[src/rtl/uart_reg_loader_pkg.sv]
// Shared definitions for the UART register loader.
//   - calc_div / calc_timeout_ticks: derive prescaler divide and timeout
//     length from the module parameters.
//   - rx_state_t: receiver FSM states.
//   - Nibble field positions inside a received command byte.
`timescale 1ns/1ps
package uart_reg_pkg;

    typedef enum logic [2:0] {
        RX_IDLE,
        RX_START,
        RX_DATA,
        RX_STOP,
        RX_WAIT_HIGH
    } rx_state_t;

    // Command byte layout: {nibble_addr[3:0], nibble_data[3:0]}.
    // nibble_addr[3:1] selects the register, nibble_addr[0] selects hi/lo.
    localparam int unsigned NIB_ADDR_MSB = 7;
    localparam int unsigned NIB_ADDR_LSB = 4;
    localparam int unsigned NIB_DATA_MSB = 3;
    localparam int unsigned NIB_DATA_LSB = 0;

    // Clocks per oversample tick, truncated; never allowed to reach zero.
    function automatic int unsigned calc_div(input int unsigned clk_hz,
                                             input int unsigned baud,
                                             input int unsigned os);
        int unsigned d;
        d = clk_hz / (baud * os);
        return (d == 0) ? 1 : d;
    endfunction

    function automatic int unsigned calc_timeout_ticks(input int unsigned bits,
                                                       input int unsigned os);
        return bits * os;
    endfunction

endpackage

[src/rtl/uart_reg_loader_if.sv]
// Board-side bundle of the UART register loader.
//   rx         : serial input, idle high (driven by the board / master)
//   regs       : flattened register file, reg i = regs[8*i+7:8*i]
//   wr_stb     : one-cycle pulse on the cycle reg i is updated
//   byte_valid : one-cycle pulse, byte_data holds a good byte
//   byte_data  : last good received byte
//   frame_err  : one-cycle pulse, stop bit sampled low
`timescale 1ns/1ps
interface uart_reg_loader_if #(
    parameter int unsigned NUM_REGS = 8
);
    logic                  rx;
    logic [NUM_REGS*8-1:0] regs;
    logic [NUM_REGS-1:0]   wr_stb;
    logic                  byte_valid;
    logic [7:0]            byte_data;
    logic                  frame_err;

    modport master (
        output rx,
        input  regs, wr_stb, byte_valid, byte_data, frame_err
    );

    modport slave (
        input  rx,
        output regs, wr_stb, byte_valid, byte_data, frame_err
    );
endinterface

[src/rtl/uart_reg_loader_rx.sv]
// 8N1 oversampling UART receiver.
//   clk, rst_n   : system clock, async active-low reset
//   rx_i         : asynchronous serial input (synchronised here)
//   tick_o       : oversample tick, also used by the loader's timeout
//   byte_valid_o : one-cycle pulse with byte_data_o holding the byte
//   byte_data_o  : last good byte
//   frame_err_o  : one-cycle pulse when the stop bit is sampled low
`timescale 1ns/1ps
module uart_rx_os
    import uart_reg_pkg::*;
#(
    parameter int unsigned CLK_HZ     = 12_000_000,
    parameter int unsigned BAUD       = 9600,
    parameter int unsigned OVERSAMPLE = 16
) (
    input  logic       clk,
    input  logic       rst_n,
    input  logic       rx_i,
    output logic       tick_o,
    output logic       byte_valid_o,
    output logic [7:0] byte_data_o,
    output logic       frame_err_o
);
    localparam int unsigned DIV   = calc_div(CLK_HZ, BAUD, OVERSAMPLE);
    localparam int unsigned DIV_W = (DIV > 1) ? $clog2(DIV) : 1;
    localparam int unsigned OS_W  = $clog2(OVERSAMPLE);
    localparam logic [DIV_W-1:0] DIV_LAST  = DIV_W'(DIV - 1);
    localparam logic [OS_W-1:0]  OS_LAST   = OS_W'(OVERSAMPLE - 1);
    localparam logic [OS_W-1:0]  HALF_LAST = OS_W'(OVERSAMPLE / 2 - 1);

    logic             rx_meta_q, rx_sync_q, rx_prev_q;
    rx_state_t        state_q;
    logic [DIV_W-1:0] div_q;
    logic [OS_W-1:0]  os_q;
    logic [2:0]       bit_q;
    logic [7:0]       shift_q;
    logic             byte_valid_q;
    logic [7:0]       byte_data_q;
    logic             frame_err_q;
    logic             tick;
    logic             start_edge;

    assign tick       = (div_q == DIV_LAST);
    assign start_edge = (state_q == RX_IDLE) && rx_prev_q && !rx_sync_q;

    always_ff @(posedge clk or negedge rst_n) begin
        if (!rst_n) begin
            rx_meta_q    <= 1'b1;
            rx_sync_q    <= 1'b1;
            rx_prev_q    <= 1'b1;
            state_q      <= RX_IDLE;
            div_q        <= '0;
            os_q         <= '0;
            bit_q        <= '0;
            shift_q      <= '0;
            byte_valid_q <= 1'b0;
            byte_data_q  <= '0;
            frame_err_q  <= 1'b0;
        end else begin
            rx_meta_q    <= rx_i;
            rx_sync_q    <= rx_meta_q;
            rx_prev_q    <= rx_sync_q;
            byte_valid_q <= 1'b0;
            frame_err_q  <= 1'b0;

            // Free-running so the timeout sees ticks while idle; realigned
            // to each start edge so samples land mid-bit.
            if (tick || start_edge) div_q <= '0;
            else                    div_q <= div_q + DIV_W'(1);

            case (state_q)
                RX_IDLE: begin
                    if (start_edge) begin
                        state_q <= RX_START;
                        os_q    <= '0;
                    end
                end
                RX_START: begin
                    if (tick) begin
                        if (os_q == HALF_LAST) begin
                            os_q    <= '0;
                            bit_q   <= '0;
                            state_q <= rx_sync_q ? RX_IDLE : RX_DATA;
                        end else begin
                            os_q <= os_q + OS_W'(1);
                        end
                    end
                end
                RX_DATA: begin
                    if (tick) begin
                        if (os_q == OS_LAST) begin
                            os_q    <= '0;
                            shift_q <= {rx_sync_q, shift_q[7:1]};
                            if (bit_q == 3'd7) state_q <= RX_STOP;
                            else               bit_q   <= bit_q + 3'd1;
                        end else begin
                            os_q <= os_q + OS_W'(1);
                        end
                    end
                end
                RX_STOP: begin
                    if (tick) begin
                        if (os_q == OS_LAST) begin
                            os_q <= '0;
                            if (rx_sync_q) begin
                                byte_data_q  <= shift_q;
                                byte_valid_q <= 1'b1;
                                state_q      <= RX_IDLE;
                            end else begin
                                frame_err_q <= 1'b1;
                                state_q     <= RX_WAIT_HIGH;
                            end
                        end else begin
                            os_q <= os_q + OS_W'(1);
                        end
                    end
                end
                RX_WAIT_HIGH: begin
                    if (rx_sync_q) state_q <= RX_IDLE;
                end
                default: state_q <= RX_IDLE;
            endcase
        end
    end

    assign tick_o       = tick;
    assign byte_valid_o = byte_valid_q;
    assign byte_data_o  = byte_data_q;
    assign frame_err_o  = frame_err_q;

endmodule

[src/rtl/uart_reg_loader.sv]
// UART-to-register loader: receives nibble-write bytes and assembles them
// into an 8-bit register file.
//   clk, rst_n : system clock, async active-low reset
//   bus        : slave side of uart_reg_loader_if (rx in; regs, wr_stb,
//                byte_valid, byte_data, frame_err out)
`timescale 1ns/1ps
module uart_reg_loader
    import uart_reg_pkg::*;
#(
    parameter int unsigned CLK_HZ       = 12_000_000,
    parameter int unsigned BAUD         = 9600,
    parameter int unsigned OVERSAMPLE   = 16,
    parameter int unsigned NUM_REGS     = 8,
    parameter int unsigned TIMEOUT_BITS = 20
) (
    input  logic             clk,
    input  logic             rst_n,
    uart_reg_loader_if.slave bus
);
    localparam int unsigned TIMEOUT_TICKS = calc_timeout_ticks(TIMEOUT_BITS, OVERSAMPLE);
    localparam int unsigned TO_W          = $clog2(TIMEOUT_TICKS + 1);
    localparam logic [TO_W-1:0] TO_LAST   = TO_W'(TIMEOUT_TICKS - 1);

    logic                tick;
    logic                rx_valid;
    logic [7:0]          rx_byte;
    logic                rx_ferr;

    logic [7:0]          regs_q [NUM_REGS];
    logic [NUM_REGS-1:0] wr_stb_q;
    logic [3:0]          staged_lo_q;
    logic [2:0]          staged_idx_q;
    logic                staged_valid_q;
    logic [TO_W-1:0]     to_q;

    logic [3:0]          addr;
    logic [3:0]          nib;
    logic [2:0]          idx;
    logic                idx_ok;

    uart_rx_os #(
        .CLK_HZ     (CLK_HZ),
        .BAUD       (BAUD),
        .OVERSAMPLE (OVERSAMPLE)
    ) u_rx (
        .clk          (clk),
        .rst_n        (rst_n),
        .rx_i         (bus.rx),
        .tick_o       (tick),
        .byte_valid_o (rx_valid),
        .byte_data_o  (rx_byte),
        .frame_err_o  (rx_ferr)
    );

    assign addr   = rx_byte[NIB_ADDR_MSB:NIB_ADDR_LSB];
    assign nib    = rx_byte[NIB_DATA_MSB:NIB_DATA_LSB];
    assign idx    = addr[3:1];
    assign idx_ok = (32'(idx) < NUM_REGS);

    always_ff @(posedge clk or negedge rst_n) begin
        if (!rst_n) begin
            regs_q         <= '{default: '0};
            wr_stb_q       <= '0;
            staged_lo_q    <= '0;
            staged_idx_q   <= '0;
            staged_valid_q <= 1'b0;
            to_q           <= '0;
        end else begin
            wr_stb_q <= '0;
            // A byte takes priority over a coincident timeout expiry.
            if (rx_valid) begin
                to_q <= '0;
                if (idx_ok) begin
                    if (!addr[0]) begin
                        staged_lo_q    <= nib;
                        staged_idx_q   <= idx;
                        staged_valid_q <= 1'b1;
                    end else begin
                        staged_valid_q <= 1'b0;
                        if (staged_valid_q && (staged_idx_q == idx)) begin
                            for (int unsigned i = 0; i < NUM_REGS; i++) begin
                                if (i == 32'(idx)) begin
                                    regs_q[i]   <= {nib, staged_lo_q};
                                    wr_stb_q[i] <= 1'b1;
                                end
                            end
                        end
                    end
                end
            end else if (rx_ferr) begin
                staged_valid_q <= 1'b0;
            end else if (!staged_valid_q) begin
                to_q <= '0;
            end else if (tick) begin
                if (to_q == TO_LAST) begin
                    staged_valid_q <= 1'b0;
                    to_q           <= '0;
                end else begin
                    to_q <= to_q + TO_W'(1);
                end
            end
        end
    end

    for (genvar g = 0; g < NUM_REGS; g++) begin : g_flat
        assign bus.regs[8*g +: 8] = regs_q[g];
    end

    assign bus.wr_stb     = wr_stb_q;
    assign bus.byte_valid = rx_valid;
    assign bus.byte_data  = rx_byte;
    assign bus.frame_err  = rx_ferr;

endmodule

[src/flat_wrapper.sv]
// flat-port wrapper written by rule: the top's interface ports become plain ports
module uart_reg_loader_flat import uart_reg_pkg::*;
#(
    parameter int unsigned CLK_HZ       = 12_000_000,
    parameter int unsigned BAUD         = 9600,
    parameter int unsigned OVERSAMPLE   = 16,
    parameter int unsigned NUM_REGS     = 8,
    parameter int unsigned TIMEOUT_BITS = 20
)
  (clk, rst_n, bus_rx, bus_regs, bus_wr_stb, bus_byte_valid, bus_byte_data, bus_frame_err);
  uart_reg_loader_if #(.NUM_REGS(NUM_REGS)) bus_i ();
  input  logic clk;
  input  logic rst_n;
  input wire logic [$bits(bus_i.rx)-1:0] bus_rx;
  output wire logic [$bits(bus_i.regs)-1:0] bus_regs;
  output wire logic [$bits(bus_i.wr_stb)-1:0] bus_wr_stb;
  output wire logic [$bits(bus_i.byte_valid)-1:0] bus_byte_valid;
  output wire logic [$bits(bus_i.byte_data)-1:0] bus_byte_data;
  output wire logic [$bits(bus_i.frame_err)-1:0] bus_frame_err;
  assign bus_i.rx = bus_rx;
  assign bus_regs = bus_i.regs;
  assign bus_wr_stb = bus_i.wr_stb;
  assign bus_byte_valid = bus_i.byte_valid;
  assign bus_byte_data = bus_i.byte_data;
  assign bus_frame_err = bus_i.frame_err;
  uart_reg_loader #(.CLK_HZ(CLK_HZ), .BAUD(BAUD), .OVERSAMPLE(OVERSAMPLE), .NUM_REGS(NUM_REGS), .TIMEOUT_BITS(TIMEOUT_BITS)) u_core (.clk(clk), .rst_n(rst_n), .bus(bus_i));
endmodule
[config.mk]
export PLATFORM = asap7
export DESIGN_NAME = uart_reg_loader_flat
export DESIGN_NICKNAME = d
export VERILOG_FILES = /design/src/rtl/uart_reg_loader_pkg.sv /design/src/rtl/uart_reg_loader_if.sv /design/src/rtl/uart_reg_loader_rx.sv /design/src/rtl/uart_reg_loader.sv /design/src/flat_wrapper.sv
export SDC_FILE = /design/constraint.sdc
export NUM_CORES = 1
export LEC_CHECK = 0
export BUFFER_PORTS_ARGS = -buffer_cell BUFx3_ASAP7_75t_R
export CAP_MARGIN = 20
export CORE_MARGIN = 1
export CORE_UTILIZATION = 48
export CORNER = TC
export CTS_CLUSTER_SIZE = 8
export DETAILED_ROUTE_END_ITERATION = 16
export GPL_ROUTABILITY_DRIVEN = 0
export PLACE_DENSITY = 0.74
export SETUP_SLACK_MARGIN = 30.0
export SKIP_LAST_GASP = 1
export SLEW_MARGIN = 0
export SYNTH_ARGS = -nofsm -noshare
export SYNTH_HDL_FRONTEND = slang
export SYNTH_SLANG_ARGS = --single-unit
[constraint.sdc]
# times in ps, capacitances in fF
create_clock -name clk -period 310 [get_ports clk]
set_input_delay 15.5 -clock clk [delete_from_list [all_inputs] [get_ports clk]]
set_output_delay 15.5 -clock clk [all_outputs]
set_load 0.5 [all_outputs]
After elaboration in Yosys (flattened, before gate mapping) --
Index checks and enable logic that the tools add are counted.
Operators by class: add/subtract/negate cells 4, equality and inequality tests 30, mux-type cells 55, bitwise operators 1, reduce and logical (&&, ||, !) cells 25
Operator list (count):
- two-way mux 3 bit | 15
- two-way mux 9 bit | 5
- AND reduction 4 bit | 10
- two-way mux 8 bit | 3
- two-way mux 1 bit | 22
- != test 2 bit (second input constant) | 11
- two-way mux 4 bit | 5
- one-hot mux 3 bit (5 select lines) | 1
- == test 3 bit (first input constant) | 4
- one-hot mux 4 bit (3 select lines) | 1
- adder 9 x 1 -> 9 bit (second input constant) | 1
- == test 9 bit (second input constant) | 1
- AND reduction 9 bit | 1
- adder 7 x 1 -> 7 bit (second input constant) | 1
- == test 7 bit (second input constant) | 1
- two-way mux 7 bit | 1
- == test 2 x 3 -> 1 bit (first input constant) | 2
- == test 3 x 2 -> 1 bit (second input constant) | 2
- == test 3 bit (second input constant) | 2
- zero test 3 bit | 2
- one-hot mux 3 bit (2 select lines) | 1
- AND reduction 6 bit | 1
- adder 4 x 1 -> 4 bit (second input constant) | 1
- == test 4 x 3 -> 1 bit (second input constant) | 1
- other kinds (17) | 20
Word-level totals: flip-flop bits (word level) 127, input port bits 3, logic and storage cells 139

Logic depth before layout (Yosys ltp) --
Gate-level depths: netlist of run 1.
depth after elaboration 6, mapped depth 8, depth with buffers taken out 5

By module --
A second synthesis of run 1 with hierarchy kept.
Unflattened totals: cell total of the unflattened synthesis 584, area, all modules 88.457 sq um
Modules (own cells, without submodules):
- uart_reg_loader | times used 1, cells an instance 400, area each 60.522 sq um, sequential area each 33.738 sq um
- uart_rx_os | times used 1, cells an instance 184, area each 27.935 sq um, sequential area each 14.405 sq um

Worst setup path before layout of run 1 --
Ideal clock, no wire load.
path type reg-to-reg, start point register u_core.u_rx.div_q[3], end point register u_core.to_q[2], library setup time 18.7 ps, arrival 277.6 ps, path slack 13.7 ps, cell stages (with the launch flop) 7, buffers on the path 1, clock period less this slack 296.3 ps, path through DFFASRHQNx1 OR3x1 OR4x1 BUFx3 AO221x1 XOR2x2 AND2x2
On the way: longest elaborated chain between the ends 3
RTL lines:
- start: declaration | RTL line uart_reg_loader_rx.sv:33 | logic [DIV_W-1:0] div_q;
- start signal: assignment | RTL line uart_reg_loader_rx.sv:69 | else div_q <= div_q + DIV_W'(1);
- == test 7 bit | RTL line uart_reg_loader_rx.sv:43 | assign tick = (div_q == DIV_LAST);
- != test 3 bit (no line)
- AND reduction 2 bit (no line)
- end signal: assignment | RTL line uart_reg_loader.sv:99 | to_q <= to_q + TO_W'(1);
- end: declaration | RTL line uart_reg_loader.sv:34 | logic [TO_W-1:0] to_q;
Every way passes these cells. A chain may end at the register's enable or synchronous reset.

Worst setup path after layout of run 1 --
start point register u_core.u_rx.div_q[2], end point register u_core.to_q[5]
Same word-level chain as after synthesis.

==> run summary, run 1 <==
outcome: complete, no violations
Worst-Skew Late Latency: 83 ps
Leakage: 94.2 nW
XOR/XNOR Fraction of Synth Area: 0.744%
Psw: 289 uW
clk slew on worst S/H paths: 15 ps
antenna cells: 0
Adder-Cell Fraction of Synth Area: 0%
Reg power frac: 31.7%
GRT Residual Overflow: 0
placed wire-length estimate: 1150 microns
Routed Antenna Nets: 0
async set-reset flop share out of synthesis: 100%
synthesized flop and latch total: 127
Switching Share: 30.9%
vias in the first global route: 5521
DR vias: 5958
Worst EP required: 385 ps
DRC viols: 0
Routed WL: 1620 microns
I/O pins: 85
Max transition margin: 46.0%
Worst Setup End Kind: flip-flop
simple-gate share of the synthesized area: 18.9%
Design Area, Final: 109 sq um
f_max: 3.50 GHz
crit-path max FO: 6
CP arrival: 361 ps
pin count of the biggest net entering global routing: 60
final worst-path cycle share: 92.2%
yosys warns: 1
DR WL/cell: 1.73 microns
most frequent cells in the layout: 127 x DFFASRHQNx1, 127 x TIEHIx1, 116 x BUFx3
Least-Margin Pin Slew: 173 ps
critical path class: reg -> reg
Worst setup SP type: flip-flop
width of the die: 15.4 microns
share of cells above drive strength 1: 34.2%
Tot Pwr: 936 uW
CTS H-tree lvls: 4
Clock Skews: 5.31 ps
Cell Rows: 49
sequential share of the synthesized area: 55.8%
Worst VDD drop: 4230 uV
Starting Density: 48.9%
Setup Viol. Count Final: 0
Hold WC Path Type: in -> async
Hold Vio Cnt, Final: 0
root buffer cell: BUFx4
TritonCTS sink count: 127
max_cap viols: 0
mapped cell area: 86.2 sq um
Primary FF master, synth: DFFASRHQNx1
CTS Buffer Depth: 2
CORE AREA: 176 sq um
largest family of logic cells by synthesized area: simple AND/OR/NAND/NOR gates
Synth Instances: 580
chip height: 15.4 microns
post-synthesis compound-gate area fraction: 15.9%
clock share of power: 54.3%
Cell Area, Placed: 102 sq um
CTS tree: built
setup TNS: 0 ps
Pint: 647 uW
Syn-to-layout area delta: 26.3%
vias per cell: 6.37
number of buffers created by CTS: 17
1st-pass router iterations: 4
Period minus WS final: 286 ps
Yosys cell types: 31
Gate power share: 14.0%
RSZ-0062 raised after global routing: yes
GRT Total Usage: 8.60%
Max Slew Vio Count: 0
nets: 828
DRT iter0 DRCs: 165
die area: 237 sq um
first-pass GRT wire length: 2700 microns
Mapped Avg Cell Area: 0.149 sq um
pwr dens: 8590 nW/um^2
port bufs: 84
==> cell usage after synthesis, types with 6 or more instances <==
master       count  area (sq um)
NOR2x1          12          1.05
DFFASRHQNx1    127          48.1
OR2x2            7         0.612
AOI21x1         11          1.28
BUFx3            6         0.525
OR3x1           57          4.99
OAI21x1         11          1.28
OR5x1            6         0.700
BUFx2           18          1.31
AO21x1           7         0.612
OA21x2          83          8.47
AND3x1          14          1.22
INVx1          111          4.86
AND2x2          21          1.84
NAND2x1         52          4.55
==> state kept, by name, summed over array words and instances (netlist names), 3 cells and up <==
name and flops:
u_core.bus.regs 64, u_core.bus.wr_stb 8, u_core.staged_idx_q 3, u_core.staged_lo_q 4
u_core.to_q 9, u_core.u_rx.bit_q 3, u_core.u_rx.byte_data_o 8, u_core.u_rx.div_q 7
u_core.u_rx.os_q 4, u_core.u_rx.shift_q 8, u_core.u_rx.state_q 3
==> worst max-delay path, stage by stage (launching register included) <==
cell,delay [ps]
DFFASRHQNx1,62
OR3x1,32
OR4x2,52
OR5x1,57
AO21x2,35
OA211x2,39
==> final cells by class <==
cell class / count / area, sq um
fill: 902 / 67.5
sequential: 127 / 48.1
multi-input combinational: 313 / 31.1
timing repair buffer: 128 / 11.2
tie: 127 / 5.55
inverter: 111 / 4.86
clock buffer: 22 / 4.33
tap: 98 / 2.86
clock inverter: 10 / 0.904
==> through the flow <==
stage | util, % | std cells | setup WS (ps) | hold WS, ps
floorplan | - | 706 | 21.8 | -11.2
global placement | 57.6 | 880 | 23.9 | 19.7
detailed placement | 57.6 | 880 | 18.8 | 19.8
CTS | 61.4 | 930 | 25.8 | 1.83
global route | 61.7 | 936 | 16.3 | 2.96
finish | 61.7 | 936 | 24.2 | 2.82
==> what timing repair did <==
action / CTS / global route
setup buffers: 8 / 6
hold buffers: 9 / 0
gates resized for setup: 5 / 2
cloned: 1 / 0
setup endpoints to repair: 27 / 21
pin swaps: 5 / 4
endpoints found under the hold margin: 39 / 0
==> cells by family (layout without fill, tap and decap cells) <==
family                 count (synthesis)  count (layout)
XOR/XNOR                               4               4
buffers and inverters                140             271
AO/OA/AOI/OAI                        127             128
other                                  1             127
AND/OR/NAND/NOR                      181             181
flip-flops                           127             127
==> final timing paths <==
path                                        from               endpoint  slack, ps  cells past startpoint
max                         u_core.u_rx.div_q[2]         u_core.to_q[5]         24                      5
min                                        rst_n         u_core.to_q[5]          3                      5
max reg2reg                 u_core.u_rx.div_q[2]         u_core.to_q[5]         24                      5
min reg2reg                u_core.u_rx.rx_meta_q  u_core.u_rx.rx_sync_q         46                      1
max in group asynchronous                  rst_n  u_core.u_rx.rx_prev_q        186                      5
min in group clk                          bus_rx  u_core.u_rx.rx_meta_q         18                      6
==> power by group through the flow <==
| stage | clock (mW) | sequential [mW] | combinational (mW) |
|---|---|---|---|
| 3_3_place_gp | 0 | 0.304 | 0.122 |
| 2_1_floorplan | 0 | 0.310 | 0.0907 |
| 3_5_place_dp | 0 | 0.304 | 0.123 |
| 6_report | 0.509 | 0.297 | 0.131 |
| 5_1_grt | 0.531 | 0.297 | 0.138 |
| 4_1_cts | 0.514 | 0.298 | 0.126 |
==> metal layers <==
metal / wire length, microns / GRT usage [%] / vias up / share of wire, %
M7: 0 / 0 / - / 0
M6: 0 / 0 / 0 / 0
M5: 45 / 2.66 / 0 / 2.8
M4: 133 / 2.23 / 67 / 8.2
M3: 859 / 17.9 / 348 / 53
M2: 581 / 19.3 / 3308 / 36
M1: - / - / 2235 / -
(Power assumes the default switching activity.)
==> run 2, diff against run 1 <==
ABC_CLOCK_PERIOD_IN_PS = 310   (was not set)
REMOVE_ABC_BUFFERS = 1   (was not set)
==> run 2 against run 1 <==
  * Sequential power about the same
  * Wire length increased by 2.2%
  * Die area unchanged
  * Register-to-register slack improved by 5 ps
  * Sequential share of layout area about the same
  * Critical path type unchanged
  * Critical endpoint is now u_core.to_q[4]
  * Largest cell class unchanged
  * Largest power group unchanged
==> run summary, run 2 (synthesis results as in run 1) <==
CTS Buffer Depth: 2
worst-path cell with the longest stage delay: DFFASRHQNx1
max_cap viols: 0
flop2flop setup slack: 29 ps
M4 Wirelength: 158 microns
GRT Total Usage: 8.72%
GRT Residual Overflow: 0
CTS H-tree lvls: 4
final worst-path cycle share: 90.7%
Routed WL: 1660 microns
DRC viols: 0
crit-path cells: OR3x1, OR4x2, OR5x1, AO21x2, OA211x2
Least-Margin Pin Slew: 192 ps
placed wire-length estimate: 1170 microns
Hold WC Path Type: in -> async
DR WL/cell: 1.77 microns
chip height: 15.4 microns
Starting Density: 48.9%
critical path class: reg -> reg
die area: 237 sq um
Worst Setup End Kind: flip-flop
Period minus WS final: 281 ps
antenna cells: 0
Worst EP required: 384 ps
nets: 830
first-pass GRT wire length: 2710 microns
Leakage: 94.6 nW
pwr dens: 8550 nW/um^2
1st-pass router iterations: 4
width of the die: 15.4 microns
Critical Path Max Stage Delay: 61 ps
Hold Vio Cnt, Final: 0
CP arrival: 355 ps
Max Slew Vio Count: 0
Routed Antenna Nets: 0
Syn-to-layout area delta: 26.4%
f_max: 3.56 GHz
Worst VDD drop: 4000 uV
Cell Area, Placed: 102 sq um
port bufs: 84
fillers: 875
pin count of the biggest net entering global routing: 46
Cell Rows: 49
multi-input logic area: 31.1 sq um
DRT iter0 DRCs: 221
CTS tree: built
Worst-Skew Late Latency: 83 ps
crit-path max FO: 6
Design Area, Final: 109 sq um
root buffer cell: BUFx4
I/O pins: 85
Buf/Inv on CP: 0
max reg flops: 64
Worst setup SP type: flip-flop
number of buffers created by CTS: 17
FF/Latch Area: 48.1 sq um
WL M3: 837 microns
clk slew on worst S/H paths: 15 ps
vias in the first global route: 5513
Clock Skews: 5.00 ps
vias per cell: 6.36
most frequent cells in the layout: 127 x DFFASRHQNx1, 127 x TIEHIx1, 119 x BUFx3
cell class contributing the biggest share of worst-path delay: simple AND/OR/NAND/NOR gates
Setup Viol. Count Final: 0
share of cells above drive strength 1: 34.6%
setup TNS: 0 ps
Max transition margin: 40.0%
CORE AREA: 176 sq um
DR vias: 5967
RSZ-0062 raised after global routing: yes
M2 WL: 618 microns
TritonCTS sink count: 127
outcome: complete, no violations
[run 2: changes by cell type in the layout (fill, tap and decap cells not counted), moves of 2 or more]
cell,previous run,this run
NOR2x1,11,9
NOR2x2,1,3
INVx4,5,3
INVx5,2,5
BUFx3,116,119
[run 2: worst register-to-register path: stages, from the launching register on]
cell and delay [ps]:
DFFASRHQNx1 61, OR3x1 32, OR4x2 50, OR5x1 56
AO21x2 34, OA211x2 40
[run 2: per-stage QoR]
step | utilization (%) | power, mW | setup slack [ps] | cells | hold WS (ps)
finish | 61.8 | 0.932 | 28.8 | 938 | 4.26
global route | 61.8 | 0.962 | 24.2 | 938 | 1.61
CTS | 61.2 | 0.934 | 28.8 | 930 | 3.02
detailed placement | 57.7 | 0.425 | 16.7 | 886 | 19.7
global placement | 57.7 | 0.423 | 17.9 | 886 | 19.6
floorplan | - | 0.393 | -25.7 | 677 | -11.2
[run 2: final timing paths]
check	endpoint	cells after the start	from
max	u_core.to_q[4]	5	u_core.u_rx.div_q[3]
min	u_core.u_rx.div_q[4]	5	rst_n
max reg2reg	u_core.to_q[4]	5	u_core.u_rx.div_q[3]
min reg2reg	u_core.u_rx.rx_sync_q	1	u_core.u_rx.rx_meta_q
max in group asynchronous	u_core.u_rx.rx_meta_q	5	rst_n
min in group clk	u_core.u_rx.rx_meta_q	6	bus_rx
[run 2: where the power goes]
| group | leakage (nW) | total [mW] | switching, mW | internal, mW |
|---|---|---|---|---|
| registers | 18.1 | 0.296 | 0.00693 | 0.289 |
| logic | 69.1 | 0.129 | 0.0752 | 0.0537 |
| clock network | 7.46 | 0.507 | 0.207 | 0.300 |
[run 2: area by class of cell]
| class | count | area share [%] |
|---|---|---|
| clock inverters | 10 | 0.842 |
| flip-flops and latches | 127 | 44.2 |
| repair buffers | 130 | 10.4 |
| tie cells | 127 | 5.09 |
| multi-input cells | 313 | 28.5 |
| clock buffers | 22 | 3.94 |
| inverters | 111 | 4.45 |
| well taps | 98 | 2.62 |
[run 2: layer usage]
metal	GRT usage (%)	part of all wire [%]	vias to the layer above
M4	2.66	9.5	51
M5	2.61	2.5	0
M6	0	0	0
M1	-	-	2239
M7	0	0	-
M2	20.2	37	3322
M3	17.4	51	355
[run 2: timing repair]
| action | in CTS | in global routing |
|---|---|---|
| cloned | 1 | 0 |
| setup buffers | 2 | 8 |
| setup endpoints to repair | 16 | 63 |
| pin swaps | 2 | 1 |
| gates resized for setup | 3 | 9 |
| hold buffers | 9 | 0 |
| endpoints found under the hold margin | 39 | 0 |
